This design was run with modified .lib files in place of the original ASAP7 PDK's. Gate delays, capacitances and power were changed (see the excerpt below), so these are not the results of the original ASAP7. The PDK's .lef, .gds and wire RC files are unchanged.

### src/rtl/pingpong_width_down.sv
// pingpong_width_down
// Double-buffered wide-to-narrow width converter. A whole frame of up to
// NUM_WORDS x OUT_W bits is accepted in one beat into a free bank and is
// replayed as OUT_W-bit words over a valid/ready stream with an end-of-frame
// marker. Two banks let the next frame load while the current one drains.
//
// Ports:
//   clk, rst_n      clock, asynchronous active-low reset
//   flush           synchronous clear of both banks and the output register
//   in_valid/ready  frame handshake (in_ready is registered)
//   in_data         frame payload, word i = in_data[i*OUT_W +: OUT_W]
//   in_len          valid words in frame (0 or >NUM_WORDS means NUM_WORDS)
//   out_valid/ready output word handshake
//   out_data        output word
//   out_last        final word of its frame
//   occupancy       banks holding undrained data (0..2)
//
// Configuration macro: PPWD_MSB_FIRST_EN
//   undefined: word 0 emitted first; defined: word len-1 emitted first.
module pingpong_width_down #(
    parameter int unsigned OUT_W     = 8,
    parameter int unsigned NUM_WORDS = 113,
    parameter int unsigned LEN_W     = $clog2(NUM_WORDS + 1)
) (
    input  logic                       clk,
    input  logic                       rst_n,
    input  logic                       flush,
    input  logic                       in_valid,
    output logic                       in_ready,
    input  logic [NUM_WORDS*OUT_W-1:0] in_data,
    input  logic [LEN_W-1:0]           in_len,
    output logic                       out_valid,
    input  logic                       out_ready,
    output logic [OUT_W-1:0]           out_data,
    output logic                       out_last,
    output logic [1:0]                 occupancy
);

    localparam int unsigned IN_W = NUM_WORDS * OUT_W;
    localparam int unsigned SH_W = $clog2(IN_W);
    localparam logic [LEN_W-1:0] FULL_LEN = LEN_W'(NUM_WORDS);

    logic [IN_W-1:0]  bank_data [2];
    logic [LEN_W-1:0] bank_len  [2];
    logic [1:0]       bank_valid;
    logic             wr_ptr;
    logic             rd_ptr;
    logic [LEN_W-1:0] rd_idx;

    logic [1:0]       bank_valid_n;
    logic             wr_ptr_n;
    logic             rd_ptr_n;
    logic [LEN_W-1:0] rd_idx_n;
    logic             out_valid_n;
    logic             out_last_n;
    logic [OUT_W-1:0] out_data_n;
    logic             in_ready_n;
    logic [1:0]       occupancy_n;

    logic             load_c;
    logic             fetch_c;
    logic [LEN_W-1:0] len_clamped;
    logic [LEN_W-1:0] cur_len;
    logic [LEN_W-1:0] word_sel;
    logic             cur_last;
    logic [OUT_W-1:0] cur_word;

    // Zero or oversize lengths mean a full bank.
    always_comb begin
        len_clamped = in_len;
        if (in_len == '0 || in_len > FULL_LEN) begin
            len_clamped = FULL_LEN;
        end
    end

    // Word selection from the bank being drained.
    always_comb begin
        cur_len  = bank_len[rd_ptr];
        cur_last = (rd_idx == cur_len - LEN_W'(1));
`ifdef PPWD_MSB_FIRST_EN
        word_sel = cur_len - LEN_W'(1) - rd_idx;
`else
        word_sel = rd_idx;
`endif
        cur_word = OUT_W'(bank_data[rd_ptr] >> (SH_W'(word_sel) * SH_W'(OUT_W)));
    end

    assign load_c  = in_valid && in_ready && !flush;
    assign fetch_c = (!out_valid || out_ready) && bank_valid[rd_ptr];

    // Next-state: fetch/release, drain, load, then flush overrides everything.
    always_comb begin
        bank_valid_n = bank_valid;
        wr_ptr_n     = wr_ptr;
        rd_ptr_n     = rd_ptr;
        rd_idx_n     = rd_idx;
        out_valid_n  = out_valid;
        out_last_n   = out_last;
        out_data_n   = out_data;

        if (fetch_c) begin
            out_valid_n = 1'b1;
            out_data_n  = cur_word;
            out_last_n  = cur_last;
            if (cur_last) begin
                bank_valid_n[rd_ptr] = 1'b0;
                rd_idx_n             = '0;
                rd_ptr_n             = ~rd_ptr;
            end else begin
                rd_idx_n = rd_idx + LEN_W'(1);
            end
        end else if (out_valid && out_ready) begin
            out_valid_n = 1'b0;
        end

        // Never collides with a release: the write bank was free.
        if (load_c) begin
            bank_valid_n[wr_ptr] = 1'b1;
            wr_ptr_n             = ~wr_ptr;
        end

        if (flush) begin
            bank_valid_n = '0;
            wr_ptr_n     = 1'b0;
            rd_ptr_n     = 1'b0;
            rd_idx_n     = '0;
            out_valid_n  = 1'b0;
            out_last_n   = 1'b0;
        end

        in_ready_n  = !bank_valid_n[wr_ptr_n];
        occupancy_n = {1'b0, bank_valid_n[0]} + {1'b0, bank_valid_n[1]};
    end

    // Control and output registers.
    always_ff @(posedge clk or negedge rst_n) begin
        if (!rst_n) begin
            bank_valid  <= '0;
            bank_len[0] <= '0;
            bank_len[1] <= '0;
            wr_ptr      <= 1'b0;
            rd_ptr      <= 1'b0;
            rd_idx      <= '0;
            out_valid   <= 1'b0;
            out_last    <= 1'b0;
            out_data    <= '0;
            in_ready    <= 1'b1;
            occupancy   <= '0;
        end else begin
            bank_valid <= bank_valid_n;
            wr_ptr     <= wr_ptr_n;
            rd_ptr     <= rd_ptr_n;
            rd_idx     <= rd_idx_n;
            out_valid  <= out_valid_n;
            out_last   <= out_last_n;
            out_data   <= out_data_n;
            in_ready   <= in_ready_n;
            occupancy  <= occupancy_n;
            if (load_c) begin
                bank_len[wr_ptr] <= len_clamped;
            end
        end
    end

    // Payload storage; contents are qualified by bank_valid so no reset.
    always_ff @(posedge clk) begin
        if (load_c) begin
            bank_data[wr_ptr] <= in_data;
        end
    end

endmodule
### config.mk
export PLATFORM = asap7
export DESIGN_NAME = pingpong_width_down
export DESIGN_NICKNAME = d
export VERILOG_FILES = /design/src/rtl/pingpong_width_down.sv
export SDC_FILE = /design/constraint.sdc
export NUM_CORES = 2
export LEC_CHECK = 0
export BUFFER_PORTS_ARGS = -buffer_cell BUFx2_ASAP7_75t_R
export CAP_MARGIN = 20
export CORE_MARGIN = 1
export CORE_UTILIZATION = 30
export CORNER = TC
export DETAILED_ROUTE_END_ITERATION = 8
export HOLD_SLACK_MARGIN = 12.0
export PLACE_DENSITY_LB_ADDON = 0.3
export SLEW_MARGIN = 40
export SYNTH_ARGS = -nofsm -noshare
export SYNTH_HDL_FRONTEND = slang
export SYNTH_SLANG_ARGS = --single-unit
export TC_NLDM_LIB_FILES = /design/modified/asap7sc7p5t_AO_RVT_TT_nldm_211120.lib /design/modified/asap7sc7p5t_INVBUF_RVT_TT_nldm_220122.lib /design/modified/asap7sc7p5t_OA_RVT_TT_nldm_211120.lib /design/modified/asap7sc7p5t_SIMPLE_RVT_TT_nldm_211120.lib /design/modified/asap7sc7p5t_SEQ_RVT_TT_nldm_220123.lib
### constraint.sdc
# times in ps, capacitances in fF
create_clock -name clk -period 289 [get_ports clk]
set_input_delay 72.25 -clock clk [delete_from_list [all_inputs] [get_ports clk]]
set_output_delay 72.25 -clock clk [all_outputs]
set_load 2 [all_outputs]
### asap7_excerpts/config.mk
# Some lines of asap7/config.mk
# A value set with ?= is a default, which the design's own settings replace.
export DONT_USE_CELLS          = *x1p*_ASAP7* *xp*_ASAP7*
export DONT_USE_CELLS          += SDF* ICG*
export IO_PLACER_H             ?= M4
export IO_PLACER_V             ?= M5
export MIN_ROUTING_LAYER       ?= M2
export MIN_CLK_ROUTING_LAYER   ?= M4
export MAX_ROUTING_LAYER       ?= M7
### asap7_excerpts/tech.lef
# Some lines of asap7/lef/asap7_tech_1x_201209.lef
LAYER M1
  TYPE ROUTING ;
  DIRECTION VERTICAL ;
  PITCH 0.036 ;
  WIDTH 0.018 ;
END M1
LAYER M2
  TYPE ROUTING ;
  DIRECTION HORIZONTAL ;
  WIDTH 0.018 ;
  PITCH 0.045 0.036 ;
END M2
LAYER M3
  TYPE ROUTING ;
  DIRECTION VERTICAL ;
  PITCH 0.036 ;
  WIDTH 0.018 ;
END M3
LAYER M4
  TYPE ROUTING ;
  DIRECTION HORIZONTAL ;
  PITCH 0.048 ;
  WIDTH 0.024 ;
END M4
LAYER M5
  TYPE ROUTING ;
  DIRECTION VERTICAL ;
  PITCH 0.048 ;
  WIDTH 0.024 ;
END M5
LAYER M6
  TYPE ROUTING ;
  DIRECTION HORIZONTAL ;
  PITCH 0.064 ;
  WIDTH 0.032 ;
END M6
LAYER M7
  TYPE ROUTING ;
  DIRECTION VERTICAL ;
  PITCH 0.064 ;
  WIDTH 0.032 ;
  TYPE ROUTING ;
  DIRECTION VERTICAL ;
END M7
# Some lines of asap7/lef/asap7sc7p5t_28_R_1x_220121a.lef
SITE asap7sc7p5t
  CLASS CORE ;
  SIZE 0.054 BY 0.270 ;
END asap7sc7p5t
### asap7_excerpts/setRC.tcl
# Some lines of asap7/setRC.tcl
# Resistance in kohm and capacitance in fF, per um of wire. Final timing uses extracted values instead.
set_layer_rc -layer M2 -resistance 4.62311E-02 -capacitance 1.84542E-01
set_layer_rc -layer M3 -resistance 3.63251E-02 -capacitance 1.53955E-01
set_layer_rc -layer M4 -resistance 2.03083E-02 -capacitance 1.89434E-01
set_layer_rc -layer M5 -resistance 1.93005E-02 -capacitance 1.71593E-01
set_layer_rc -layer M6 -resistance 1.18619E-02 -capacitance 1.76146E-01
set_layer_rc -layer M7 -resistance 1.25311E-02 -capacitance 1.47030E-01
set_wire_rc -signal -resistance 3.23151E-02 -capacitance 1.73323E-01
set_wire_rc -clock -resistance 5.13971E-02 -capacitance 1.44549E-01
### asap7_excerpts/modified/cells.lib
/* modified .lib (not the original values) */
/* Excerpt of the modified library that the flow read. Cells: for some kinds of gate, the type with
   the most instances after synthesis. It also covers part of the worst setup path after synthesis.
   Delay tables are given for some arcs of that path, cut to the rows and columns near its slews and
   loads. Where several tables fit an arc's edges, the slowest sets its delay; tables that set no
   delay on this path are left out. The other tables are samples, cut to their first index points.
   All files have the units and conditions of the first. Other cells, attributes and tables are
   omitted. */
/* /design/modified/asap7sc7p5t_AO_RVT_TT_nldm_211120.lib (modified) */
library (asap7sc7p5t_AO_RVT_TT_nldm_211120) {
  delay_model : table_lookup;
  capacitive_load_unit (1,ff);
  leakage_power_unit : "1pW";
  time_unit : "1ps";
  voltage_unit : "1V";
  input_threshold_pct_fall : 50;
  input_threshold_pct_rise : 50;
  nom_voltage : 0.7;
  output_threshold_pct_fall : 50;
  output_threshold_pct_rise : 50;
  slew_lower_threshold_pct_fall : 10;
  slew_lower_threshold_pct_rise : 10;
  slew_upper_threshold_pct_fall : 90;
  slew_upper_threshold_pct_rise : 90;
  lu_table_template (delay_template_7x7_x1) {
    variable_1 : input_net_transition;
    variable_2 : total_output_net_capacitance;
  }
  power_lut_template (power_template_7x7_x1) {
    variable_1 : input_transition_time;
    variable_2 : total_output_net_capacitance;
  }
  cell (AO21x1_ASAP7_75t_R) {
    area : 0.08748;
    leakage_power () {
      value : 128.613;
    }
    pin (Y) {
      direction : output;
      function : "(A1 * A2) + (B)";
      internal_power () {
        related_pin : "B";
        when : "(!A1 * !A2)";
        rise_power (power_template_7x7_x1) {
          index_1 ("5, 10");
          index_2 ("0.72, 1.44, 2.88");
          values ( \
            "0.0909648, 0.0946134, 0.0976005", \
            "0.0872208, 0.0906633, 0.0937602" \
          );
        }
      }
    }
    pin (A1) {
      direction : input;
      capacitance : 0.511543;
      rise_capacitance : 0.511543;
      fall_capacitance : 0.503681;
    }
    pin (A2) {
      direction : input;
      capacitance : 0.524418;
      rise_capacitance : 0.524418;
      fall_capacitance : 0.524041;
    }
    pin (B) {
      direction : input;
      capacitance : 0.525078;
      rise_capacitance : 0.519349;
      fall_capacitance : 0.525078;
    }
  }
  cell (AO221x1_ASAP7_75t_R) {
    area : 0.1458;
    pin (Y) {
      direction : output;
      function : "(A1 * A2) + (B1 * B2) + (C)";
      timing () {
        related_pin : "A2";
        timing_sense : positive_unate;
        timing_type : combinational;
        when : "(A1 * B1 * !B2 * !C)";
        cell_fall (delay_template_7x7_x1) {
          index_1 ("5, 10, 20, 40");
          index_2 ("0.72, 1.44");
          values ( \
            "26.4932, 29.705", \
            "27.6592, 30.8936", \
            "29.664, 32.9027", \
            "33.1599, 36.4099" \
          );
        }
      }
    }
    pin (A1) {
      direction : input;
      capacitance : 0.434157;
      rise_capacitance : 0.427727;
      fall_capacitance : 0.434157;
    }
    pin (A2) {
      direction : input;
      capacitance : 0.402598;
      rise_capacitance : 0.400561;
      fall_capacitance : 0.402598;
    }
    pin (B1) {
      direction : input;
      capacitance : 0.476409;
      rise_capacitance : 0.476233;
      fall_capacitance : 0.476409;
    }
    pin (B2) {
      direction : input;
      capacitance : 0.446158;
      rise_capacitance : 0.446158;
      fall_capacitance : 0.441053;
    }
    pin (C) {
      direction : input;
      capacitance : 0.443125;
      rise_capacitance : 0.437232;
      fall_capacitance : 0.443125;
    }
  }
}
/* /design/modified/asap7sc7p5t_INVBUF_RVT_TT_nldm_220122.lib (modified) */
library (asap7sc7p5t_INVBUF_RVT_TT_nldm_211120) {
  lu_table_template (delay_template_7x7_x1) {
    variable_1 : input_net_transition;
    variable_2 : total_output_net_capacitance;
  }
  cell (BUFx2_ASAP7_75t_R) {
    area : 0.0729;
    leakage_power () {
      value : 154.161;
    }
    pin (Y) {
      direction : output;
      function : "A";
      timing () {
        related_pin : "A";
        timing_sense : positive_unate;
        timing_type : combinational;
        cell_rise (delay_template_7x7_x1) {
          index_1 ("5, 10, 20");
          index_2 ("5.76, 11.52");
          values ( \
            "19.3753, 27.8261", \
            "20.7181, 29.1185", \
            "23.0206, 31.4191" \
          );
        }
      }
    }
    pin (A) {
      direction : input;
      capacitance : 0.571679;
      rise_capacitance : 0.571679;
      fall_capacitance : 0.571626;
    }
  }
  cell (INVx1_ASAP7_75t_R) {
    area : 0.04374;
    leakage_power () {
      value : 64.9717;
    }
    pin (Y) {
      direction : output;
      function : "!A";
    }
    pin (A) {
      direction : input;
      capacitance : 0.51454;
      rise_capacitance : 0.51454;
      fall_capacitance : 0.514307;
    }
  }
  cell (INVx2_ASAP7_75t_R) {
    area : 0.05832;
    pin (Y) {
      direction : output;
      function : "!A";
      timing () {
        related_pin : "A";
        timing_sense : negative_unate;
        timing_type : combinational;
        cell_rise (delay_template_7x7_x1) {
          index_1 ("10, 20, 40");
          index_2 ("1.44, 2.88, 5.76");
          values ( \
            "7.53421, 10.1805, 15.4161", \
            "10.0743, 13.4855, 18.9103", \
            "13.5307, 18.276, 25.3082" \
          );
        }
      }
    }
    pin (A) {
      direction : input;
      capacitance : 0.990032;
      rise_capacitance : 0.990032;
      fall_capacitance : 0.989036;
    }
  }
}
/* /design/modified/asap7sc7p5t_OA_RVT_TT_nldm_211120.lib (modified) */
library (asap7sc7p5t_OA_RVT_TT_nldm_211120) {
  lu_table_template (delay_template_7x7_x1) {
    variable_1 : input_net_transition;
    variable_2 : total_output_net_capacitance;
  }
  cell (OA211x2_ASAP7_75t_R) {
    area : 0.11664;
    leakage_power () {
      value : 114.081;
    }
    pin (Y) {
      direction : output;
      function : "(A1 * B * C) + (A2 * B * C)";
    }
    pin (A1) {
      direction : input;
      capacitance : 0.551544;
      rise_capacitance : 0.545929;
      fall_capacitance : 0.551544;
    }
    pin (A2) {
      direction : input;
      capacitance : 0.584106;
      rise_capacitance : 0.583816;
      fall_capacitance : 0.584106;
    }
    pin (B) {
      direction : input;
      capacitance : 0.445008;
      rise_capacitance : 0.445008;
      fall_capacitance : 0.43793;
    }
    pin (C) {
      direction : input;
      capacitance : 0.457033;
      rise_capacitance : 0.457033;
      fall_capacitance : 0.447317;
    }
  }
  cell (OA221x2_ASAP7_75t_R) {
    area : 0.23328;
    pin (Y) {
      direction : output;
      function : "(A1 * B1 * C) + (A1 * B2 * C) + (A2 * B1 * C) + (A2 * B2 * C)";
      timing () {
        related_pin : "A2";
        timing_sense : positive_unate;
        timing_type : combinational;
        when : "(!A1 * B1 * B2 * C)";
        cell_fall (delay_template_7x7_x1) {
          index_1 ("10, 20, 40");
          index_2 ("1.44, 2.88");
          values ( \
            "28.3138, 31.2406", \
            "30.4246, 33.3525", \
            "35.4175, 38.2996" \
          );
        }
      }
    }
    pin (A1) {
      direction : input;
      capacitance : 0.978641;
      rise_capacitance : 0.978641;
      fall_capacitance : 0.968986;
    }
    pin (A2) {
      direction : input;
      capacitance : 1.04876;
      rise_capacitance : 1.04876;
      fall_capacitance : 1.03066;
    }
    pin (B1) {
      direction : input;
      capacitance : 0.957781;
      rise_capacitance : 0.957781;
      fall_capacitance : 0.949429;
    }
    pin (B2) {
      direction : input;
      capacitance : 1.03119;
      rise_capacitance : 1.03119;
      fall_capacitance : 1.01478;
    }
    pin (C) {
      direction : input;
      capacitance : 1.01488;
      rise_capacitance : 1.01428;
      fall_capacitance : 1.01488;
    }
  }
}
/* /design/modified/asap7sc7p5t_SIMPLE_RVT_TT_nldm_211120.lib (modified) */
library (asap7sc7p5t_SIMPLE_RVT_TT_nldm_211120) {
  lu_table_template (delay_template_7x7_x1) {
    variable_1 : input_net_transition;
    variable_2 : total_output_net_capacitance;
  }
  power_lut_template (power_template_7x7_x1) {
    variable_1 : input_transition_time;
    variable_2 : total_output_net_capacitance;
  }
  cell (AND2x2_ASAP7_75t_R) {
    area : 0.08748;
    leakage_power () {
      value : 155.777;
    }
    pin (Y) {
      direction : output;
      function : "(A * B)";
      timing () {
        related_pin : "A";
        timing_sense : positive_unate;
        timing_type : combinational;
        cell_rise (delay_template_7x7_x1) {
          index_1 ("5, 10, 20");
          index_2 ("1.44, 2.88");
          values ( \
            "16.6784, 19.7538", \
            "17.718, 20.7842", \
            "19.6994, 22.7604" \
          );
        }
      }
    }
    pin (A) {
      direction : input;
      capacitance : 0.454326;
      rise_capacitance : 0.454326;
      fall_capacitance : 0.441897;
    }
    pin (B) {
      direction : input;
      capacitance : 0.494743;
      rise_capacitance : 0.494463;
      fall_capacitance : 0.494743;
    }
  }
  cell (NAND2x1_ASAP7_75t_R) {
    area : 0.08748;
    leakage_power () {
      value : 99.4467;
    }
    pin (Y) {
      direction : output;
      function : "(!A) + (!B)";
      timing () {
        related_pin : "A";
        timing_sense : negative_unate;
        timing_type : combinational;
        cell_fall (delay_template_7x7_x1) {
          index_1 ("20, 40, 80");
          index_2 ("0.72, 1.44");
          values ( \
            "9.14756, 11.3012", \
            "11.3713, 14.0258", \
            "14.0053, 17.6411" \
          );
        }
      }
    }
    pin (A) {
      direction : input;
      capacitance : 0.891165;
      rise_capacitance : 0.891165;
      fall_capacitance : 0.858574;
    }
    pin (B) {
      direction : input;
      capacitance : 0.891298;
      rise_capacitance : 0.889959;
      fall_capacitance : 0.891298;
    }
  }
  cell (NOR2x1_ASAP7_75t_R) {
    area : 0.08748;
    leakage_power () {
      value : 107.502;
    }
    pin (Y) {
      direction : output;
      function : "(!A * !B)";
      timing () {
        related_pin : "A";
        timing_sense : negative_unate;
        timing_type : combinational;
        cell_rise (delay_template_7x7_x1) {
          index_1 ("5, 10, 20");
          index_2 ("0.72, 1.44");
          values ( \
            "5.50771, 7.17269", \
            "6.40001, 8.07812", \
            "7.81672, 9.68403" \
          );
        }
      }
      internal_power () {
        related_pin : "B";
        rise_power (power_template_7x7_x1) {
          index_1 ("5, 10");
          index_2 ("0.72, 1.44");
          values ( \
            "0.191588, 0.195343", \
            "0.185514, 0.191292" \
          );
        }
      }
    }
    pin (A) {
      direction : input;
      capacitance : 1.04141;
      rise_capacitance : 1.00229;
      fall_capacitance : 1.04141;
    }
    pin (B) {
      direction : input;
      capacitance : 1.05787;
      rise_capacitance : 1.05787;
      fall_capacitance : 1.0553;
    }
  }
  cell (OR4x1_ASAP7_75t_R) {
    area : 0.10206;
    leakage_power () {
      value : 63.0671;
    }
    pin (Y) {
      direction : output;
      function : "(A) + (B) + (C) + (D)";
      timing () {
        related_pin : "B";
        timing_sense : positive_unate;
        timing_type : combinational;
        cell_fall (delay_template_7x7_x1) {
          index_1 ("5, 10, 20");
          index_2 ("0.72, 1.44");
          values ( \
            "33.3079, 37.2541", \
            "34.2945, 38.251", \
            "36.4102, 40.3561" \
          );
        }
      }
    }
    pin (A) {
      direction : input;
      capacitance : 0.61406;
      rise_capacitance : 0.61406;
      fall_capacitance : 0.610273;
    }
    pin (B) {
      direction : input;
      capacitance : 0.568411;
      rise_capacitance : 0.557306;
      fall_capacitance : 0.568411;
    }
    pin (C) {
      direction : input;
      capacitance : 0.56421;
      rise_capacitance : 0.55314;
      fall_capacitance : 0.56421;
    }
    pin (D) {
      direction : input;
      capacitance : 0.584249;
      rise_capacitance : 0.571436;
      fall_capacitance : 0.584249;
    }
  }
  cell (TIEHIx1_ASAP7_75t_R) {
    area : 0.04374;
    leakage_power () {
      value : 0.596246;
    }
    pin (H) {
      direction : output;
      function : "1";
    }
  }
  cell (XNOR2x2_ASAP7_75t_R) {
    area : 0.16038;
    leakage_power () {
      value : 170.307;
    }
    pin (Y) {
      direction : output;
      function : "(A * B) + (!A * !B)";
      timing () {
        related_pin : "A";
        timing_sense : positive_unate;
        timing_type : combinational;
        when : "B";
        cell_rise (delay_template_7x7_x1) {
          index_1 ("5, 10, 20");
          index_2 ("1.44, 2.88, 5.76");
          values ( \
            "21.8972, 25.5927, 31.939", \
            "23.0518, 26.7467, 33.0943", \
            "25.2998, 28.9825, 35.3065" \
          );
        }
      }
    }
    pin (A) {
      direction : input;
      capacitance : 0.894843;
      rise_capacitance : 0.890922;
      fall_capacitance : 0.894843;
    }
    pin (B) {
      direction : input;
      capacitance : 0.86512;
      rise_capacitance : 0.86512;
      fall_capacitance : 0.768908;
    }
  }
}
/* /design/modified/asap7sc7p5t_SEQ_RVT_TT_nldm_220123.lib (modified) */
library (asap7sc7p5t_SEQ_RVT_TT_nldm_220123) {
  lu_table_template (delay_template_7x7) {
    variable_1 : input_net_transition;
    variable_2 : total_output_net_capacitance;
  }
  power_lut_template (passive_power_template_7x1) {
    variable_1 : input_transition_time;
  }
  cell (DFFASRHQNx1_ASAP7_75t_R) {
    area : 0.37908;
    pin (QN) {
      direction : output;
      function : "IQN";
      timing () {
        related_pin : "CLK";
        timing_sense : non_unate;
        timing_type : rising_edge;
        cell_fall (delay_template_7x7) {
          index_1 ("5, 10");
          index_2 ("1.44, 2.88, 5.76");
          values ( \
            "45.9251, 53.1007, 63.7098", \
            "47.2877, 54.4669, 65.0759" \
          );
        }
      }
    }
    pin (CLK) {
      direction : input;
      capacitance : 0.402722;
      rise_capacitance : 0.402722;
      fall_capacitance : 0.401154;
    }
    pin (D) {
      direction : input;
      capacitance : 0.488661;
      rise_capacitance : 0.488661;
      fall_capacitance : 0.486117;
    }
    pin (RESETN) {
      direction : input;
      capacitance : 0.643617;
      rise_capacitance : 0.643617;
      fall_capacitance : 0.641472;
    }
    pin (SETN) {
      direction : input;
      capacitance : 0.939122;
      rise_capacitance : 0.937199;
      fall_capacitance : 0.939122;
    }
    ff (IQN,IQNN) {
      clear : "!SETN";
      clocked_on : "CLK";
      next_state : "!D";
      preset : "!RESETN";
    }
  }
  cell (DFFHQNx1_ASAP7_75t_R) {
    area : 0.2916;
    leakage_power () {
      value : 209.061;
    }
    pin (QN) {
      direction : output;
      function : "IQN";
    }
    pin (CLK) {
      direction : input;
      capacitance : 0.41302;
      rise_capacitance : 0.412786;
      fall_capacitance : 0.41302;
      internal_power () {
        when : "(!D * !QN)";
        fall_power (passive_power_template_7x1) {
          index_1 ("5, 10");
          values ( \
            "0.482023, 0.47914" \
          );
        }
      }
    }
    pin (D) {
      direction : input;
      capacitance : 0.486175;
      rise_capacitance : 0.486175;
      fall_capacitance : 0.483464;
    }
    ff (IQN,IQNN) {
      clocked_on : "CLK";
      next_state : "!D";
    }
  }
}
The following results are with the modified .lib, not the original.
Cells and area after synthesis, for the excerpt's cell types

Instances and area:

| library cell     | number | area of all instances (um^2) |
|---|---|---|
| AO21x1           | 2,022  | 176.885 |
| DFFHQNx1         | 1,808  | 527.213 |
| NOR2x1           | 1,115  | 97.540 |
| AND2x2           | 811    | 70.946 |
| OA211x2          | 801    | 93.429 |
| INVx1            | 744    | 32.543 |
| NAND2x1          | 732    | 64.035 |
| BUFx2            | 709    | 51.686 |
| OR4x1            | 125    | 12.758 |
| AO221x1          | 48     | 6.998 |
| DFFASRHQNx1      | 38     | 14.405 |
| XNOR2x2          | 12     | 1.925 |
| OA221x2          | 8      | 1.866 |
| INVx2            | 2      | 0.117 |
| TIEHIx1          | 1      | 0.044 |
| other types (23) | 596    | 63.860 |
| all cells        | 9,572  | 1,216.249 |

Slew, load and delay along the worst setup path after synthesis

No wires, ideal clock.

Path kind: flip-flop to flip-flop
Clock arrival at the launching flip-flop: 0.0 ps

Arcs:

| library cell | arc     | transitions | input slew (ps) | load (fF) | cell delay (ps) | arrival at the output (ps) |
|---|---|---|---|---|---|---|
| DFFASRHQNx1  | CLK->QN | rise->fall  | 0.0             | 4.35      | 57.2            | 57.2 |
| INVx2        | A->Y    | fall->rise  | 37.5            | 3.96      | 20.2            | 77.4 |
| BUFx4f       | A->Y    | rise->rise  | 23.8            | 6.09      | 19.0            | 96.4 |
| BUFx2        | A->Y    | rise->rise  | 12.9            | 8.91      | 26.0            | 122.4 |
| NAND2x1      | A->Y    | rise->fall  | 31.0            | 0.45      | 9.5             | 131.9 |
| OA211x2      | C->Y    | fall->fall  | 9.0             | 0.57      | 26.9            | 158.7 |
| OR4x1        | B->Y    | fall->fall  | 9.4             | 0.40      | 32.4            | 191.2 |
| AO221x1      | A2->Y   | fall->fall  | 11.4            | 1.03      | 29.3            | 220.5 |
| OA221x2      | A2->Y   | fall->fall  | 13.0            | 0.53      | 27.1            | 247.6 |
| AO21x1       | B->Y    | fall->fall  | 7.9             | 0.44      | 18.3            | 266.0 |
| AO221x1      | B2->Y   | fall->fall  | 7.3             | 0.49      | 24.2            | 290.2 |

Data arrival time: 290.2 ps
Required time: 282.1 ps
Setup slack: -8.0 ps

The following results are with the modified .lib, not the original.
==> run summary <==
Synthesized area: 1220 um2
Slew margin rel.: 0.288
DIE AREA: 4310 um2
Overall Global Routing Usage: 0.114
M3 routed WL: 21200 um
Synth cell types: 38
Worst-path clk slew: 15 ps
Largest net degree at the start of global routing: 120
Startpoint types: flip-flop
Fmax: 2730 MHz
Tmin final: 366 ps
Max-cap violations: 0
Via Count: 105k
Port Buffers: 928
Buffer type at the clock tree root: BUFx16f
Largest family of logic cells by synthesized area: compound AO/OA/AOI/OAI gates
Antenna viol nets, final: 0
Post-layout nets: 14.4k
Fin. Hold Viols: 0
Fin crit share: 1.27
R2R cell count: 14
DR pass1 iterations: 5
Mapped Avg Cell Area: 0.127 um2
Detailed placement HPWL: 31200 um
Max-slew violations: 0
Num rows: 235
Fill cells: 18.5k
Lkg Pwr: 1500 nW
Worst skew pair latency: 95 ps
Outcome: complete, but fails checks
Simple-Gate Fraction of Synth Area: 0.227
Syn Inst Count: 9572
DP Area: 1310 um2
Switching portion of total power: 0.326
Drt total wl: 43500 um
Die Wd: 65.7 um
Failing checks: negative setup slack
Clock Path Buffers: 4
Synth warnings: 1
Commonest non-fill, non-tap cell in the layout: BUFx2
Most frequent cells in the layout: BUFx2, AO21x1, DFFHQNx1
CTS Sinks: 1846
Pwr dens: 18500 nW/um2
Grt total ovfl: 0
DR DRC count: 0
DR WL M4: 4810 um
Compound-cell area share of the yosys netlist: 0.252
Post-synthesis async set-or-reset flop share: 0.0206
Max incr delay on CP: 54 ps
Most common cell on crit path: BUFx6f
Final WS setup: -77.1 ps
Wire per inst: 3.06 um
Combinational power share: 0.363
Post-synthesis xor/xnor area fraction: 0.00200
Max VDD drop: 7230 uV
Total chip power: 0.0296 W
Ant. Diodes: 0
Min-Delay Path Depth: 3
DRT iter0 DRCs: 2184
GPL Wtd Cong: 0.601
Actual slew at the worst max-slew pin: 228 ps
Ratio of cells with drive above 1 in the final layout: 0.485
Crit-path slowest cell: DFFASRHQNx1
Number of H-tree levels: 3
Vias in the first global route: 91.3k
CP endpoint kind: flip-flop
M2 wire length: 16300 um
RSZ-0062 raised after global routing: true
Critical path class: reg -> reg
Yosys reg bits: 1846
Vias per cell: 7.40
CTS buffer count: 101
Worst min path class: in -> reg
Crit-path cells: BUFx6f -> INVx8 -> BUFx16f -> BUFx6f -> BUFx12f -> BUFx3 -> NAND2x1 -> OA211x2 -> OR5x1 -> AO21x1 -> BUFx6f -> AND4x1 -> OA211x2 -> AO221x1
Adder-cell share of the synthesized area: 0
CP max FO: 6
Area Growth Syn to Fin: 31.4%
Clk_skew: 14.7 ps
Die Ht: 65.7 um
Sequential fraction of the synthesis area: 0.445
I/O pins: 929
Core ar.: 4040 um2
Clock network power share: 0.179
Seq pwr share: 0.458
WP data required: 372 ps
Final core occ: 0.396
Design area: 1600 um2
First-pass GRT wire length: 59700 um
Psw: 0.00967 W
Internal power: 0.0200 W
Initial Util: 0.301
Final setup fails: 22
TritonCTS clock tree: built
WP data arrival: 449 ps
Post-Route Setup TNS: -1284 ps
Main flop type after synthesis: DFFHQNx1
[cell usage after synthesis (12+ instances only)]
cell	number	area [um2]
XNOR2x2	12	1.92
OA21x2	63	6.43
OR4x1	125	12.8
OR3x1	109	9.54
BUFx2	709	51.7
NAND2x1	732	64.0
OR2x2	125	10.9
DFFASRHQNx1	38	14.4
BUFx3	42	3.67
AO21x1	2022	177
AOI211x1	74	12.9
AND4x1	14	1.43
AO221x1	48	7.00
AND3x1	69	6.04
OAI21x1	42	4.90
INVx1	744	32.5
AND2x2	811	70.9
OA211x2	801	93.4
OR5x1	21	2.45
NOR2x1	1115	97.5
DFFHQNx1	1808	527
[per-layer routing]
| metal | GRT usage | vias up | share of wire |
|---|---|---|---|
| M1 | - | 39600 | - |
| M2 | 0.262 | 57900 | 0.37 |
| M3 | 0.235 | 7039 | 0.49 |
| M4 | 0.0348 | 799 | 0.11 |
| M5 | 0.0232 | 4 | 0.028 |
| M6 | 0.000397 | 0 | 0.000069 |
| M7 | 0 | - | 0 |
[kinds of logic (layout without fill, tap and decap cells)]
kind of cell / after synthesis / count (layout)
AND/OR/NAND/NOR: 3125 / 3125
AO/OA/AOI/OAI: 3075 / 3075
flip-flops: 1846 / 1846
buffers and inverters: 1510 / 5436
XOR/XNOR: 15 / 15
other: 1 / 38
[what timing repair did]
item	4_1_cts	5_1_grt
gates cloned	5	6
pin swaps	46	32
endpoints found under the setup margin	26	66
resized for setup	109	46
hold buffers	2248	735
setup buffers	25	16
hold endpoints to repair	1862	750
[final cells by class]
cell class / instances / area (um2) / share of cell area
Tie cell: 38 / 1.66 / 0.00104
Tap cell: 707 / 20.6 / 0.0129
Clock inverter: 52 / 6.46 / 0.00404
Inverter: 746 / 33.0 / 0.0206
Multi-Input combinational cell: 6215 / 587 / 0.367
Clock buffer: 131 / 48.9 / 0.0306
Sequential cell: 1846 / 542 / 0.339
Timing Repair Buffer: 4507 / 360 / 0.225
[path summary, 6_finish.rpt]
kind / endpoint / slack [ps] / start
min in group asynchronous: rd_ptr / 40 / rst_n
worst min register to register: bank_data[0][363] / 53 / bank_data[0][363]
worst min-delay path: bank_data[0][775] / 19 / in_data[775]
max in group asynchronous: in_ready / 186 / rst_n
worst max register to register: out_data[3] / -77 / rd_ptr
worst max-delay path: out_data[3] / -77 / rd_ptr
[critical path, delay by kind of cell, from the launching register on]
family / cells / cell delay (ps)
AO/OA/AOI/OAI: 4 / 111
buffers and inverters: 7 / 106
AND/OR/NAND/NOR: 3 / 66
flip-flops: 1 / 54
[power by group through the flow]
stage               sequential (W)  combinational (W)  clock [W]
global placement            0.0137            0.00925          0
global route                0.0137             0.0113    0.00554
CTS                         0.0136             0.0105    0.00532
detailed placement          0.0137            0.00935          0
finish                      0.0136             0.0108    0.00530
floorplan                   0.0135            0.00786          0
[registers in the layout, summed over array words and instances, names as in the netlist]
name        flops
bank_data    1808
bank_len       14
bank_valid      2
in_ready        1
occupancy       2
out_data        8
out_last        1
out_valid       1
rd_idx          7
rd_ptr          1
wr_ptr          1
[metrics by stage]
step	hold WS, ps	setup WS (ps)	cells
2_1_floorplan	50.4	-2.99	9609
4_1_cts	-20.2	-82.9	13500
3_3_place_gp	51.6	-108	11000
3_5_place_dp	51.8	-105	11000
5_1_grt	11.5	-87.2	14200
6_report	18.6	-77.1	14200
Power figures use the tool's default switching activity.
